## src/rtl/reset_sequencer.sv

```systemverilog
// Staged reset release (sdram -> sys -> cpu) gated by a stable PLL lock and a debounced reset button.
// Optional macro PLL_LOCK_MONITOR_EN adds a saturating lock-loss event counter on lock_loss_count.
//
// state     | meaning
// ----------+-----------------------------------------------------------
// WAIT_LOCK | all resets held; counting consecutive stable-lock cycles
// REL_SDRAM | sdram_reset released; timing the stage delay
// REL_SYS   | sdram/sys resets released; timing the stage delay
// RUN       | all resets released, ready high until lock loss or button

module reset_sequencer #(
  parameter int LOCK_STABLE_CYCLES  = 1024,
  parameter int STAGE_DELAY         = 16,
  parameter int BTN_DEBOUNCE_CYCLES = 65536
) (
  input  logic       clk,
  input  logic       reset,
  input  logic       pll_locked,
  input  logic       btn_reset_n,
  output logic       sdram_reset,
  output logic       sys_reset,
  output logic       cpu_reset,
  output logic       ready
`ifdef PLL_LOCK_MONITOR_EN
  ,
  output logic [7:0] lock_loss_count
`endif
);

  localparam int CNT_MAX = (LOCK_STABLE_CYCLES > STAGE_DELAY) ? LOCK_STABLE_CYCLES : STAGE_DELAY;
  localparam int CW      = $clog2(CNT_MAX + 1);
  localparam int DW      = $clog2(BTN_DEBOUNCE_CYCLES + 1);

  typedef enum logic [1:0] {WAIT_LOCK, REL_SDRAM, REL_SYS, RUN} state_t;

  state_t          r_state;
  logic [CW-1:0]   r_cnt;
  logic [DW-1:0]   r_db_cnt;
  logic            r_btn_act;
  logic            r_lock_meta, r_locked_s;
  logic            r_btn_meta, r_btn_s;
  logic            r_sdram_reset, r_sys_reset, r_cpu_reset, r_ready;
  logic            w_abort;

  always_ff @(posedge clk) begin
    if (reset) begin
      r_lock_meta <= 1'b0;
      r_locked_s  <= 1'b0;
      r_btn_meta  <= 1'b0;
      r_btn_s     <= 1'b0;
    end else begin
      r_lock_meta <= pll_locked;
      r_locked_s  <= r_lock_meta;
      r_btn_meta  <= btn_reset_n;
      r_btn_s     <= r_btn_meta;
    end
  end

  // btn_act latches once the press has lasted long enough and drops on the first released sample
  always_ff @(posedge clk) begin
    if (reset) begin
      r_db_cnt  <= '0;
      r_btn_act <= 1'b0;
    end else if (r_btn_s) begin
      r_db_cnt  <= '0;
      r_btn_act <= 1'b0;
    end else if (r_db_cnt == DW'(BTN_DEBOUNCE_CYCLES - 1)) begin
      r_btn_act <= 1'b1;
    end else begin
      r_db_cnt <= r_db_cnt + 1'b1;
    end
  end

  assign w_abort = (r_state != WAIT_LOCK) && (!r_locked_s || r_btn_act);

  always_ff @(posedge clk) begin
    if (reset) begin
      r_state       <= WAIT_LOCK;
      r_cnt         <= '0;
      r_sdram_reset <= 1'b1;
      r_sys_reset   <= 1'b1;
      r_cpu_reset   <= 1'b1;
      r_ready       <= 1'b0;
    end else if (w_abort) begin
      r_state       <= WAIT_LOCK;
      r_cnt         <= '0;
      r_sdram_reset <= 1'b1;
      r_sys_reset   <= 1'b1;
      r_cpu_reset   <= 1'b1;
      r_ready       <= 1'b0;
    end else begin
      case (r_state)
        WAIT_LOCK: begin
          if (!r_locked_s || r_btn_act) begin
            r_cnt <= '0;
          end else if (r_cnt == CW'(LOCK_STABLE_CYCLES - 1)) begin
            r_state       <= REL_SDRAM;
            r_cnt         <= '0;
            r_sdram_reset <= 1'b0;
          end else begin
            r_cnt <= r_cnt + 1'b1;
          end
        end
        REL_SDRAM: begin
          if (r_cnt == CW'(STAGE_DELAY - 1)) begin
            r_state     <= REL_SYS;
            r_cnt       <= '0;
            r_sys_reset <= 1'b0;
          end else begin
            r_cnt <= r_cnt + 1'b1;
          end
        end
        REL_SYS: begin
          if (r_cnt == CW'(STAGE_DELAY - 1)) begin
            r_state     <= RUN;
            r_cnt       <= '0;
            r_cpu_reset <= 1'b0;
            r_ready     <= 1'b1;
          end else begin
            r_cnt <= r_cnt + 1'b1;
          end
        end
        RUN: begin
          r_cnt <= '0;
        end
        default: begin
          r_state <= WAIT_LOCK;
          r_cnt   <= '0;
        end
      endcase
    end
  end

  assign sdram_reset = r_sdram_reset;
  assign sys_reset   = r_sys_reset;
  assign cpu_reset   = r_cpu_reset;
  assign ready       = r_ready;

`ifdef PLL_LOCK_MONITOR_EN
  logic       r_locked_d;
  logic [7:0] r_lock_loss_cnt;

  // A lock drop seen outside WAIT_LOCK is one event, counted on the same edge the FSM aborts
  always_ff @(posedge clk) begin
    if (reset) begin
      r_locked_d      <= 1'b0;
      r_lock_loss_cnt <= 8'd0;
    end else begin
      r_locked_d <= r_locked_s;
      if (r_locked_d && !r_locked_s && (r_state != WAIT_LOCK) && (r_lock_loss_cnt != 8'hFF))
        r_lock_loss_cnt <= r_lock_loss_cnt + 8'd1;
    end
  end

  assign lock_loss_count = r_lock_loss_cnt;
`endif

endmodule

```

## config.mk

```make
export PLATFORM = asap7
export DESIGN_NAME = reset_sequencer
export DESIGN_NICKNAME = d
export VERILOG_FILES = /design/src/rtl/reset_sequencer.sv
export SDC_FILE = /design/constraint.sdc
export NUM_CORES = 1
export LEC_CHECK = 0
export ABC_AREA = 0
export BUFFER_PORTS_ARGS = -buffer_cell BUFx2_ASAP7_75t_R
export CELL_PAD_IN_SITES_DETAIL_PLACEMENT = 0
export CELL_PAD_IN_SITES_GLOBAL_PLACEMENT = 1
export CORE_UTILIZATION = 55
export CORNER = WC
export CTS_BUF_LIST = BUFx2_ASAP7_75t_R BUFx4_ASAP7_75t_R BUFx8_ASAP7_75t_R
export CTS_CLUSTER_SIZE = 12
export DETAILED_ROUTE_END_ITERATION = 8
export PLACE_DENSITY_LB_ADDON = 0.25
export SYNTH_ARGS = -nofsm -noshare
export SYNTH_HDL_FRONTEND = slang
export SYNTH_SLANG_ARGS = --single-unit
```

## constraint.sdc

```tcl
# times in ps, capacitances in fF
create_clock -name clk -period 1100 [get_ports clk]
set_input_delay 330 -clock clk [delete_from_list [all_inputs] [get_ports clk]]
set_output_delay 330 -clock clk [all_outputs]
set_load 1 [all_outputs]
```

==> impl_metrics.toml, run 1 <==
[yosys]
netlist-cell-type-count = 26
syn-num-nets = 185
synth.largest_area_cell = "DFFHQNx1_ASAP7_75t_R"
postSynthAreaPerCell_um2 = 0.138
ys_seq_elements = 39
sequential_cell_area_fraction_in_the_yosys_report = 0.456
ys_top_cells_by_area = "DFFHQNx1_ASAP7_75t_R, AND2x2_ASAP7_75t_R, AND3x1_ASAP7_75t_R"
synthesis.yosys.warnings = 1
synth_top_area_share = 0.456
postSynthCellCount = 181
syn-cell-area_um2 = 25.0

[timing]
final_hold_viol_count = 0
maxClockFrequency_ghz = 1.80
post-route-min-period_ps = 554
timing.final.crit_share = 0.504
drv_slew = 0
worst_pin_slew_ps = 106
setup_violations = 0
tns_ps = 0
grt_setup_unrepaired = "no"
maxSlewHeadroom = 0.668
finalClockSkew_ps = 7.83

[min_path]
hp-start = "r_lock_meta"
worstHoldPathType = "flop to flop"

[cts]
htree_levels = 2
clock_sinks = 39
cts_setup_buffers = 0
clock_latency_ps = 79
clkTransAtPathRegs_ps = 51
cts_tree = "done"
root_buf_cell = "BUFx2_ASAP7_75t_R"
ctsResizeCount = 0
cts_buffers = 5
cts.hold.buffers_added = 0
clk_path_buf_depth = 2

[route]
detail_route.wirelength_um = 322
routed-via-count = 1410
avgViaCountPerCell = 5.97
detail_route.drc_violations = 0
antenna_violating_nets_post_route = 0
drt-pass1-iter-count = 3
wl_per_cell_um = 1.36
first_iter_violations = 8

[power_and_ir_drop]
p_per_area_nw_per_um2 = 2020
ir_drop_uv = 372
power.leakage_nw = 338

[final_layout]
antenna-diode-count = 0
fin_area_um2 = 26.9
layout.nets = 191
flow.area_growth_from_synthesis_pct = 7.89
drive_gt1_frac = 0.309
area_occupied_by_multi_input_gates_um2 = 12.0
sequential_cell_area_um2 = 11.4
n_fill_cell = 223

[flow_run]
max-cap-violations = 0

[global_route]
grt_max_degree = 18
grt_pass1_wl_um = 564
first_global_vias = 1434
total_track_usage = 0.0578
globalRouteOverflowTotal = 0

[place]
placed_area_um2 = 26.1
dp_hpwl_um = 245
place_congestion = 0.500
numPortBuffers = 7

[worst_setup_path]
setup.reg_to_reg.worst_slack_ps = 607
cp-end-kind = "output port"
critPathRequiredTime_ps = 770
beginning_of_the_worst_register_to_register_path = "r_db_cnt[0]"
startpoint = "cpu_reset"
crit_type = "flop to output port"
critPathTopFamily = "flip-flops"
worstPathCellList = "INVx1 > BUFx2"
critical_path.max_fanout = 2
critPathArrivalTime_ps = 224
cp.buffers_inverters = 2
critPathLaunchType = "flop"
crit_path_top_delay_cell = "DFFHQNx1_ASAP7_75t_R"
cpPeakStageDelay_ps = 97

[die]
core_um2 = 43.4
placement_rows = 24
die_w_um = 8.74
design.portCount = 8
die_h_um = 8.74
die-area_um2 = 76.3
floorplan.initialDensity = 0.575

[run_status]
run_status = "finished, final reports clean"
## layer usage
metal  global-route usage  wire (um)
M4                 0.0241         16
M6                      0          0
M7                      0          0
M3                  0.118        167
M2                  0.112        128
M5                 0.0292         10
## power by group
| group | internal [mW] | switching (mW) | leakage, nW |
|---|---|---|---|
| sequential | 0.0331 | 0.000336 | 102 |
| clock | 0.00908 | 0.0101 | 12.3 |
| combinational | 0.000710 | 0.000829 | 224 |
## registers in the layout (all words and copies together) (netlist names)
register / count
r_btn_meta: 1
r_cnt: 11
sys_reset: 1
ready: 1
cpu_reset: 1
r_db_cnt: 17
r_lock_meta: 1
r_btn_act: 1
r_btn_s: 1
sdram_reset: 1
r_state: 2
r_locked_s: 1
## synthesized netlist by cell type
master	number
AND2x2_ASAP7_75t_R	14
AND3x1_ASAP7_75t_R	14
AND4x1_ASAP7_75t_R	2
AND5x1_ASAP7_75t_R	1
AO21x1_ASAP7_75t_R	4
AOI211x1_ASAP7_75t_R	2
AOI21x1_ASAP7_75t_R	1
BUFx2_ASAP7_75t_R	6
BUFx6f_ASAP7_75t_R	2
DFFHQNx1_ASAP7_75t_R	39
INVx1_ASAP7_75t_R	20
NAND2x1_ASAP7_75t_R	11
NOR2x1_ASAP7_75t_R	8
NOR3x1_ASAP7_75t_R	2
OA211x2_ASAP7_75t_R	6
OA21x2_ASAP7_75t_R	9
OAI21x1_ASAP7_75t_R	10
OR2x2_ASAP7_75t_R	3
OR2x4_ASAP7_75t_R	1
OR3x1_ASAP7_75t_R	6
OR4x1_ASAP7_75t_R	4
OR4x2_ASAP7_75t_R	1
OR5x1_ASAP7_75t_R	5
XNOR2x1_ASAP7_75t_R	1
XNOR2x2_ASAP7_75t_R	4
XOR2x2_ASAP7_75t_R	5
## cell usage in the layout (no fill, tap or decap), types with 2 or more instances in the layout
cell type              n
DFFHQNx1_ASAP7_75t_R  39
INVx1_ASAP7_75t_R     20
AND2x2_ASAP7_75t_R    14
AND3x1_ASAP7_75t_R    14
BUFx2_ASAP7_75t_R     13
NAND2x1_ASAP7_75t_R   11
OAI21x1_ASAP7_75t_R   10
OA21x2_ASAP7_75t_R     9
NOR2x1_ASAP7_75t_R     8
OR3x1_ASAP7_75t_R      6
OA211x2_ASAP7_75t_R    6
OR5x1_ASAP7_75t_R      5
XOR2x2_ASAP7_75t_R     5
OR4x1_ASAP7_75t_R      4
AO21x1_ASAP7_75t_R     4
XNOR2x2_ASAP7_75t_R    4
OR2x2_ASAP7_75t_R      3
NOR3x1_ASAP7_75t_R     2
AND4x1_ASAP7_75t_R     2
AOI211x1_ASAP7_75t_R   2
BUFx8_ASAP7_75t_R      2
## worst reg2reg max path: cells and delay by family (launching register included)
family	cells	stage delay, ps
AND/OR/NAND/NOR	3	299
flip-flops	1	109
AO/OA/AOI/OAI	2	65
## layout make-up
class                           count  area share
Clock buffer                        8      0.0292
Inverter                           20      0.0325
Timing Repair Buffer                7      0.0189
Sequential cell                    39       0.422
Multi-Input combinational cell    114       0.445
Tap cell                           48      0.0520
## metrics by stage
| step | total power, mW | cells | utilization | hold slack (ps) | setup slack [ps] |
|---|---|---|---|---|---|
| 6_report | 0.0545 | 236 | 0.621 | 67.2 | 546 |
| 3_3_place_gp | 0.0367 | 228 | 0.602 | 71.0 | 531 |
| 2_1_floorplan | 0.0365 | 181 | - | 70.2 | 563 |
| 5_1_grt | 0.0557 | 236 | 0.621 | 68.8 | 532 |
| 3_5_place_dp | 0.0368 | 228 | 0.602 | 74.4 | 528 |
| 4_1_cts | 0.0546 | 236 | 0.621 | 69.2 | 542 |
## final timing paths
kind | endpoint | cells past startpoint
hold reg to reg | r_locked_s | 1
setup reg to reg | r_db_cnt[15] | 5
setup / recovery | cpu_reset | 2
hold / removal | r_locked_s | 1
## kinds of logic after synthesis
family,synth area share
simple gates,0.271
flops,0.456
compound gates,0.144
buf+inv,0.0643
xor+xnor,0.0648
(Power assumes the default switching activity.)
==> run 2, diff against run 1 <==
--- a/config.mk
+++ b/config.mk
@@ -9,7 +9,7 @@
 export BUFFER_PORTS_ARGS = -buffer_cell BUFx2_ASAP7_75t_R
 export CELL_PAD_IN_SITES_DETAIL_PLACEMENT = 0
 export CELL_PAD_IN_SITES_GLOBAL_PLACEMENT = 1
-export CORE_UTILIZATION = 55
+export CORE_UTILIZATION = 46
 export CORNER = WC
 export CTS_BUF_LIST = BUFx2_ASAP7_75t_R BUFx4_ASAP7_75t_R BUFx8_ASAP7_75t_R
 export CTS_CLUSTER_SIZE = 12
==> constraint.sdc (replaced) <==
# times in ps, capacitances in fF
create_clock -name clk -period 450 [get_ports clk]
set_input_delay 135 -clock clk [delete_from_list [all_inputs] [get_ports clk]]
set_output_delay 135 -clock clk [all_outputs]
set_load 1 [all_outputs]
==> run 2 against run 1 <==
Against the previous run: die area rose by 15%; wire length rose by 5.3%; register-to-register slack got worse by 600 ps; hold slack lost 5.6 ps; combinational power grew to 2.8 times the previous value; sequential share of layout area is 1.6 points lower.
==> impl_metrics.toml, run 2 (synthesis gave the netlist of run 1 again) <==
[timing]
drv_slew = 0
grt_setup_unrepaired = "yes"
setup_violations = 0
timing.final.crit_share = 0.983
worst_pin_slew_ps = 96.4
post-route-min-period_ps = 442
maxSlewHeadroom = 0.699
layout_setup_ws_ps = 7.55
maxClockFrequency_ghz = 2.26
finalClockSkew_ps = 9.00
tns_ps = 0
final_hold_viol_count = 0

[min_path]
hold_depth = 1
worstHoldPathType = "flop to flop"

[place]
place_ws_ps = 14.3
place_congestion = 0.503
dp_hpwl_um = 258
numPortBuffers = 7

[final_layout]
flow.area_growth_from_synthesis_pct = 12.0
layout_common_cells = "DFFHQNx1_ASAP7_75t_R, BUFx2_ASAP7_75t_R, INVx1_ASAP7_75t_R"
antenna-diode-count = 0
layout.nets = 206
n_fill_cell = 257
largest_register_ff_count = 17
final_common_cell = "DFFHQNx1_ASAP7_75t_R"
drive_gt1_frac = 0.360
registers.top_by_ff_count = "r_db_cnt"
layout_top_registers = "r_db_cnt: 17 flops, r_cnt: 11 flops, r_state: 2 flops"

[route]
first_iter_violations = 10
drt-pass1-iter-count = 3
detailroute.wirelength.m4_um = 18
detail_route.wirelength_um = 339
detail_route.drc_violations = 0
routed-wl-m3_um = 169
wl_per_cell_um = 1.33
routed-via-count = 1510
antenna_violating_nets_post_route = 0
drt-m2-wl_um = 139
avgViaCountPerCell = 5.92

[die]
placement_rows = 26
die_h_um = 9.37
die-area_um2 = 87.7
design.portCount = 8
die_w_um = 9.37
floorplan.initialDensity = 0.488
core_um2 = 51.2

[power_and_ir_drop]
power.leakage_nw = 357
ir_drop_uv = 918
p_per_area_nw_per_um2 = 4510
sum_of_internal_switching_and_leakage_power_mw = 0.126

[worst_setup_path]
worstPathCellList = "OR4x2 > OR5x1 > OR4x1 > OAI21x1 > OA211x2"
crit_path_top_delay_cell = "OR5x1_ASAP7_75t_R"
cp-end-kind = "flop"
critPathArrivalTime_ps = 502
ff2ff_path_depth = 5
critPathRequiredTime_ps = 510
critical_path.max_fanout = 6
crit_type = "flop to flop"
critPathLaunchType = "flop"
cpPeakStageDelay_ps = 102

[run_status]
run_status = "finished, final reports clean"

[global_route]
grt_pass1_wl_um = 596
total_track_usage = 0.0522
grt_max_degree = 18
globalRouteOverflowTotal = 0
first_global_vias = 1509

[cts]
clock_sinks = 39
cts_buffers = 5
clock_latency_ps = 82
clk_path_buf_depth = 2
htree_levels = 2
root_buf_cell = "BUFx2_ASAP7_75t_R"
clkTransAtPathRegs_ps = 62
cts_tree = "done"

[flow_run]
max-cap-violations = 0
-- run 2: cell types whose count changed in the layout (fill, tap and decap cells not counted) --
cell	delta
BUFx8_ASAP7_75t_R	-2
BUFx3_ASAP7_75t_R	+1
INVx2_ASAP7_75t_R	+1
INVx3_ASAP7_75t_R	+1
BUFx2_ASAP7_75t_R	+13
INVx5_ASAP7_75t_R	+1
-- run 2: repair_timing --
item	4_1_cts	5_1_grt
gates resized for setup	0	1
hold buffers	0	0
setup buffers	0	1
setup endpoints to repair	0	5
-- run 2: final timing paths --
kind	start	end	slack, ps
worst min-delay path	r_lock_meta	r_locked_s	62
worst min register to register	r_lock_meta	r_locked_s	62
worst max register to register	r_db_cnt[3]	r_db_cnt[15]	8
worst max-delay path	r_db_cnt[3]	r_db_cnt[15]	8
-- run 2: cell type report --
cell class | count | area, um2 | share of cell area
Timing Repair Buffer | 22 | 1.62 | 0.0579
Clock buffer | 5 | 0.365 | 0.0130
Sequential cell | 39 | 11.4 | 0.407
Inverter | 20 | 0.875 | 0.0313
Tap cell | 52 | 1.52 | 0.0542
Multi-Input combinational cell | 114 | 12.0 | 0.429
Clock inverter | 3 | 0.233 | 0.00834
-- run 2: through the flow --
step / instance area (um2) / hold slack (ps) / utilization / instances
after floorplan: 25.0 / 70.2 / - / 181
after global placement: 27.3 / 70.8 / 0.533 / 246
after detailed placement: 27.3 / 72.5 / 0.533 / 246
after CTS: 27.9 / 61.0 / 0.545 / 254
after global routing: 28.0 / 58.0 / 0.546 / 255
final: 28.0 / 61.7 / 0.546 / 255
-- run 2: worst max-delay path, delay by kind of cell (launching register included) --
kind	cells	cell delay (ps)
AND/OR/NAND/NOR	3	262
flip-flops	1	94
AO/OA/AOI/OAI	2	65
-- run 2: per-layer routing --
layer	global-route usage	vias to the layer above	share of wire
M7	0	-	0
M6	0	0	0
M5	0.0201	0	0.032
M4	0.0211	14	0.053
M3	0.105	40	0.50
M2	0.108	807	0.41
M1	-	649	-
-- run 2: power breakdown --
part	internal [mW]	total, mW	switching [mW]
Sequential	0.0810	0.0815	0.000395
Clock	0.0115	0.0396	0.0281
Combinational	0.00212	0.00494	0.00257
Total	0.0946	0.126	0.0311
==> run 3, diff against run 2 <==
--- a/config.mk
+++ b/config.mk
@@ -5,7 +5,7 @@
 export SDC_FILE = /design/constraint.sdc
 export NUM_CORES = 1
 export LEC_CHECK = 0
-export ABC_AREA = 0
+export ABC_AREA = 1
 export BUFFER_PORTS_ARGS = -buffer_cell BUFx2_ASAP7_75t_R
 export CELL_PAD_IN_SITES_DETAIL_PLACEMENT = 0
 export CELL_PAD_IN_SITES_GLOBAL_PLACEMENT = 1
==> run 3 against run 2 <==
Against the previous run: sequential power up 0.9%; via count down 1.9%; register-to-register slack better by 33 ps; non-clock buffer count down 13; cell count up 7.8%; wire length unchanged; clock-buffer cell count up 1; cell area up 11%; flip-flop and latch count unchanged; first-iteration DRC count rose to 3.2 times the previous value; critical path depth up 1; highest routed layer unchanged.
==> impl_metrics.toml, run 3 <==
[power_and_ir_drop]
netSwitchingFraction = 0.236
p_comb_frac = 0.047
ir_drop_uv = 1220
intPower_mw = 0.0995
p_per_area_nw_per_um2 = 4220
power.leakage_nw = 361
share_seq_of_total_power = 0.629
p_switching_mw = 0.0309
clock_power_share = 0.325

[worst_setup_path]
cp-end-kind = "flop"
critPathRequiredTime_ps = 526
critical_path.max_fanout = 17
crit_type = "flop to flop"
critPathLaunchType = "flop"
critPathArrivalTime_ps = 485

[cts]
root_buf_cell = "BUFx2_ASAP7_75t_R"
clock_sinks = 39
htree_levels = 2
clkTransAtPathRegs_ps = 56
ctsResizeCount = 0
cts_tree = "done"
cts.hold.buffers_added = 0
cts_buffers = 5
clk_path_buf_depth = 2
clock_latency_ps = 79
cts_setup_buffers = 0

[global_route]
grt_max_degree = 19
total_track_usage = 0.0488
grt_pass1_wl_um = 613
first_global_vias = 1573
globalRouteOverflowTotal = 0

[min_path]
worstHoldPathType = "primary input to flop"

[final_layout]
layout_top_registers = "r_db_cnt: 17 flops, r_cnt: 11 flops, r_state: 2 flops"
flow.area_growth_from_synthesis_pct = 9.77
layout_common_cells = "DFFHQNx1_ASAP7_75t_R, INVx1_ASAP7_75t_R, NOR2x1_ASAP7_75t_R"
area_occupied_by_multi_input_gates_um2 = 15.3
final_common_cell = "DFFHQNx1_ASAP7_75t_R"
layout.nets = 222
n_fill_cell = 282
antenna-diode-count = 0
largest_register_ff_count = 17
registers.top_by_ff_count = "r_db_cnt"
final_core_density = 0.527
drive_gt1_frac = 0.251
sequential_cell_area_um2 = 11.4

[timing]
hold_ws_ps = 63.4
finalClockSkew_ps = 7.49
grt_setup_unrepaired = "no"
worst_pin_slew_ps = 155
setup_violations = 0
final_hold_viol_count = 0
timing.final.crit_share = 0.909
tns_ps = 0
maxClockFrequency_ghz = 2.44
maxSlewHeadroom = 0.515
post-route-min-period_ps = 409
drv_slew = 0

[yosys]
sequential_cell_area_fraction_in_the_yosys_report = 0.403
synthesis.yosys.warnings = 1
postSynthAreaPerCell_um2 = 0.138
synth_top_area_share = 0.403
async_flop_share = 0
netlist-cell-type-count = 25
syn-num-nets = 208
ys_seq_elements = 39
synth.largest_area_cell = "DFFHQNx1_ASAP7_75t_R"
syn-cell-area_um2 = 28.2
postSynthCellCount = 204
most_numerous_cell_types_in_the_synthesized_netlist = "DFFHQNx1_ASAP7_75t_R, INVx1_ASAP7_75t_R, NOR2x1_ASAP7_75t_R"
synth_flop_cell = "DFFHQNx1_ASAP7_75t_R"
yosysMostFrequentCell = "DFFHQNx1_ASAP7_75t_R"
ys_top_cells_by_area = "DFFHQNx1_ASAP7_75t_R, AOI21x1_ASAP7_75t_R, XOR2x2_ASAP7_75t_R"

[place]
numPortBuffers = 7
place_congestion = 0.497
dp_hpwl_um = 262

[die]
core_um2 = 58.8
floorplan.initialDensity = 0.480
die_w_um = 9.83
die_h_um = 9.83
die-area_um2 = 96.6
placement_rows = 28
design.portCount = 8

[route]
drt-pass1-iter-count = 2
wl_per_cell_um = 1.23
routed-via-count = 1481
antenna_violating_nets_post_route = 0
detail_route.drc_violations = 0
detail_route.wirelength_um = 339
avgViaCountPerCell = 5.39
first_iter_violations = 32

[run_status]
run_status = "finished, final reports clean"

[flow_run]
max-cap-violations = 0
[run 3: cell count changes after synthesis, moves of 5 or more]
cell	previous run	this run
INVx1_ASAP7_75t_R	20	29
NAND2x1_ASAP7_75t_R	11	21
BUFx2_ASAP7_75t_R	6	1
AOI21x1_ASAP7_75t_R	1	22
NOR2x1_ASAP7_75t_R	8	24
AND3x1_ASAP7_75t_R	14	9
OA21x2_ASAP7_75t_R	9	2
AND2x2_ASAP7_75t_R	14	3
XOR2x2_ASAP7_75t_R	5	15
OA211x2_ASAP7_75t_R	6	0
OR5x1_ASAP7_75t_R	5	0
[run 3: stage by stage]
stage / area [um2] / worst slack (ps) / power (mW) / instances
after global placement: 30.3 / 53.4 / 0.0917 / 267
after global routing: 31.0 / 24.9 / 0.135 / 275
after detailed placement: 30.3 / 47.6 / 0.0919 / 267
final: 31.0 / 40.8 / 0.131 / 275
after floorplan: 28.2 / 77.7 / 0.0907 / 204
after CTS: 31.0 / 40.1 / 0.132 / 275
[run 3: critical path, cell delays in order (launching register included)]
cell,delay (ps)
DFFHQNx1_ASAP7_75t_R,116
NOR2x2_ASAP7_75t_R,41
NAND2x2_ASAP7_75t_R,41
NOR2x2_ASAP7_75t_R,36
AND3x4_ASAP7_75t_R,55
NAND3x2_ASAP7_75t_R,75
AOI21x1_ASAP7_75t_R,38
[run 3: power by group through the flow]
stage	clock (mW)	combinational (mW)	sequential, mW
3_3_place_gp	0	0.00608	0.0856
4_1_cts	0.0433	0.00621	0.0822
2_1_floorplan	0	0.00512	0.0856
6_report	0.0424	0.00611	0.0822
3_5_place_dp	0	0.00620	0.0857
5_1_grt	0.0461	0.00651	0.0823
[run 3: kinds of logic after synthesis]
kind of cell	after synthesis	share of synthesized area
buffers and inverters	32	0.0548
AOI/OAI and AO/OA	38	0.154
and+or+nand+nor	74	0.269
xor gates and xnor gates	21	0.119
DFF	39	0.403
[run 3: worst paths after layout]
path	cells past startpoint	from	end	slack [ps]
max reg2reg	6	r_db_cnt[0]	r_db_cnt[15]	41
min	2	reset	r_btn_s	63
min reg2reg	1	r_btn_meta	r_btn_s	71
max	6	r_db_cnt[0]	r_db_cnt[15]	41
[run 3: layer usage]
| metal | up-vias | wire [um] | track usage |
|---|---|---|---|
| M1 | 666 | - | - |
| M6 | 0 | 0 | 0 |
| M2 | 774 | 138 | 0.0993 |
| M7 | - | 0 | 0 |
| M5 | 0 | 13 | 0.0221 |
| M3 | 29 | 174 | 0.0987 |
| M4 | 12 | 13 | 0.0183 |
[run 3: final cells by class]
type,instances,area share
clock inverter,2,0.00424
clock buffer,6,0.0174
inverter,30,0.0428
tap,56,0.0527
timing repair buffer,9,0.0217
sequential,39,0.367
multi-input combinational,133,0.494
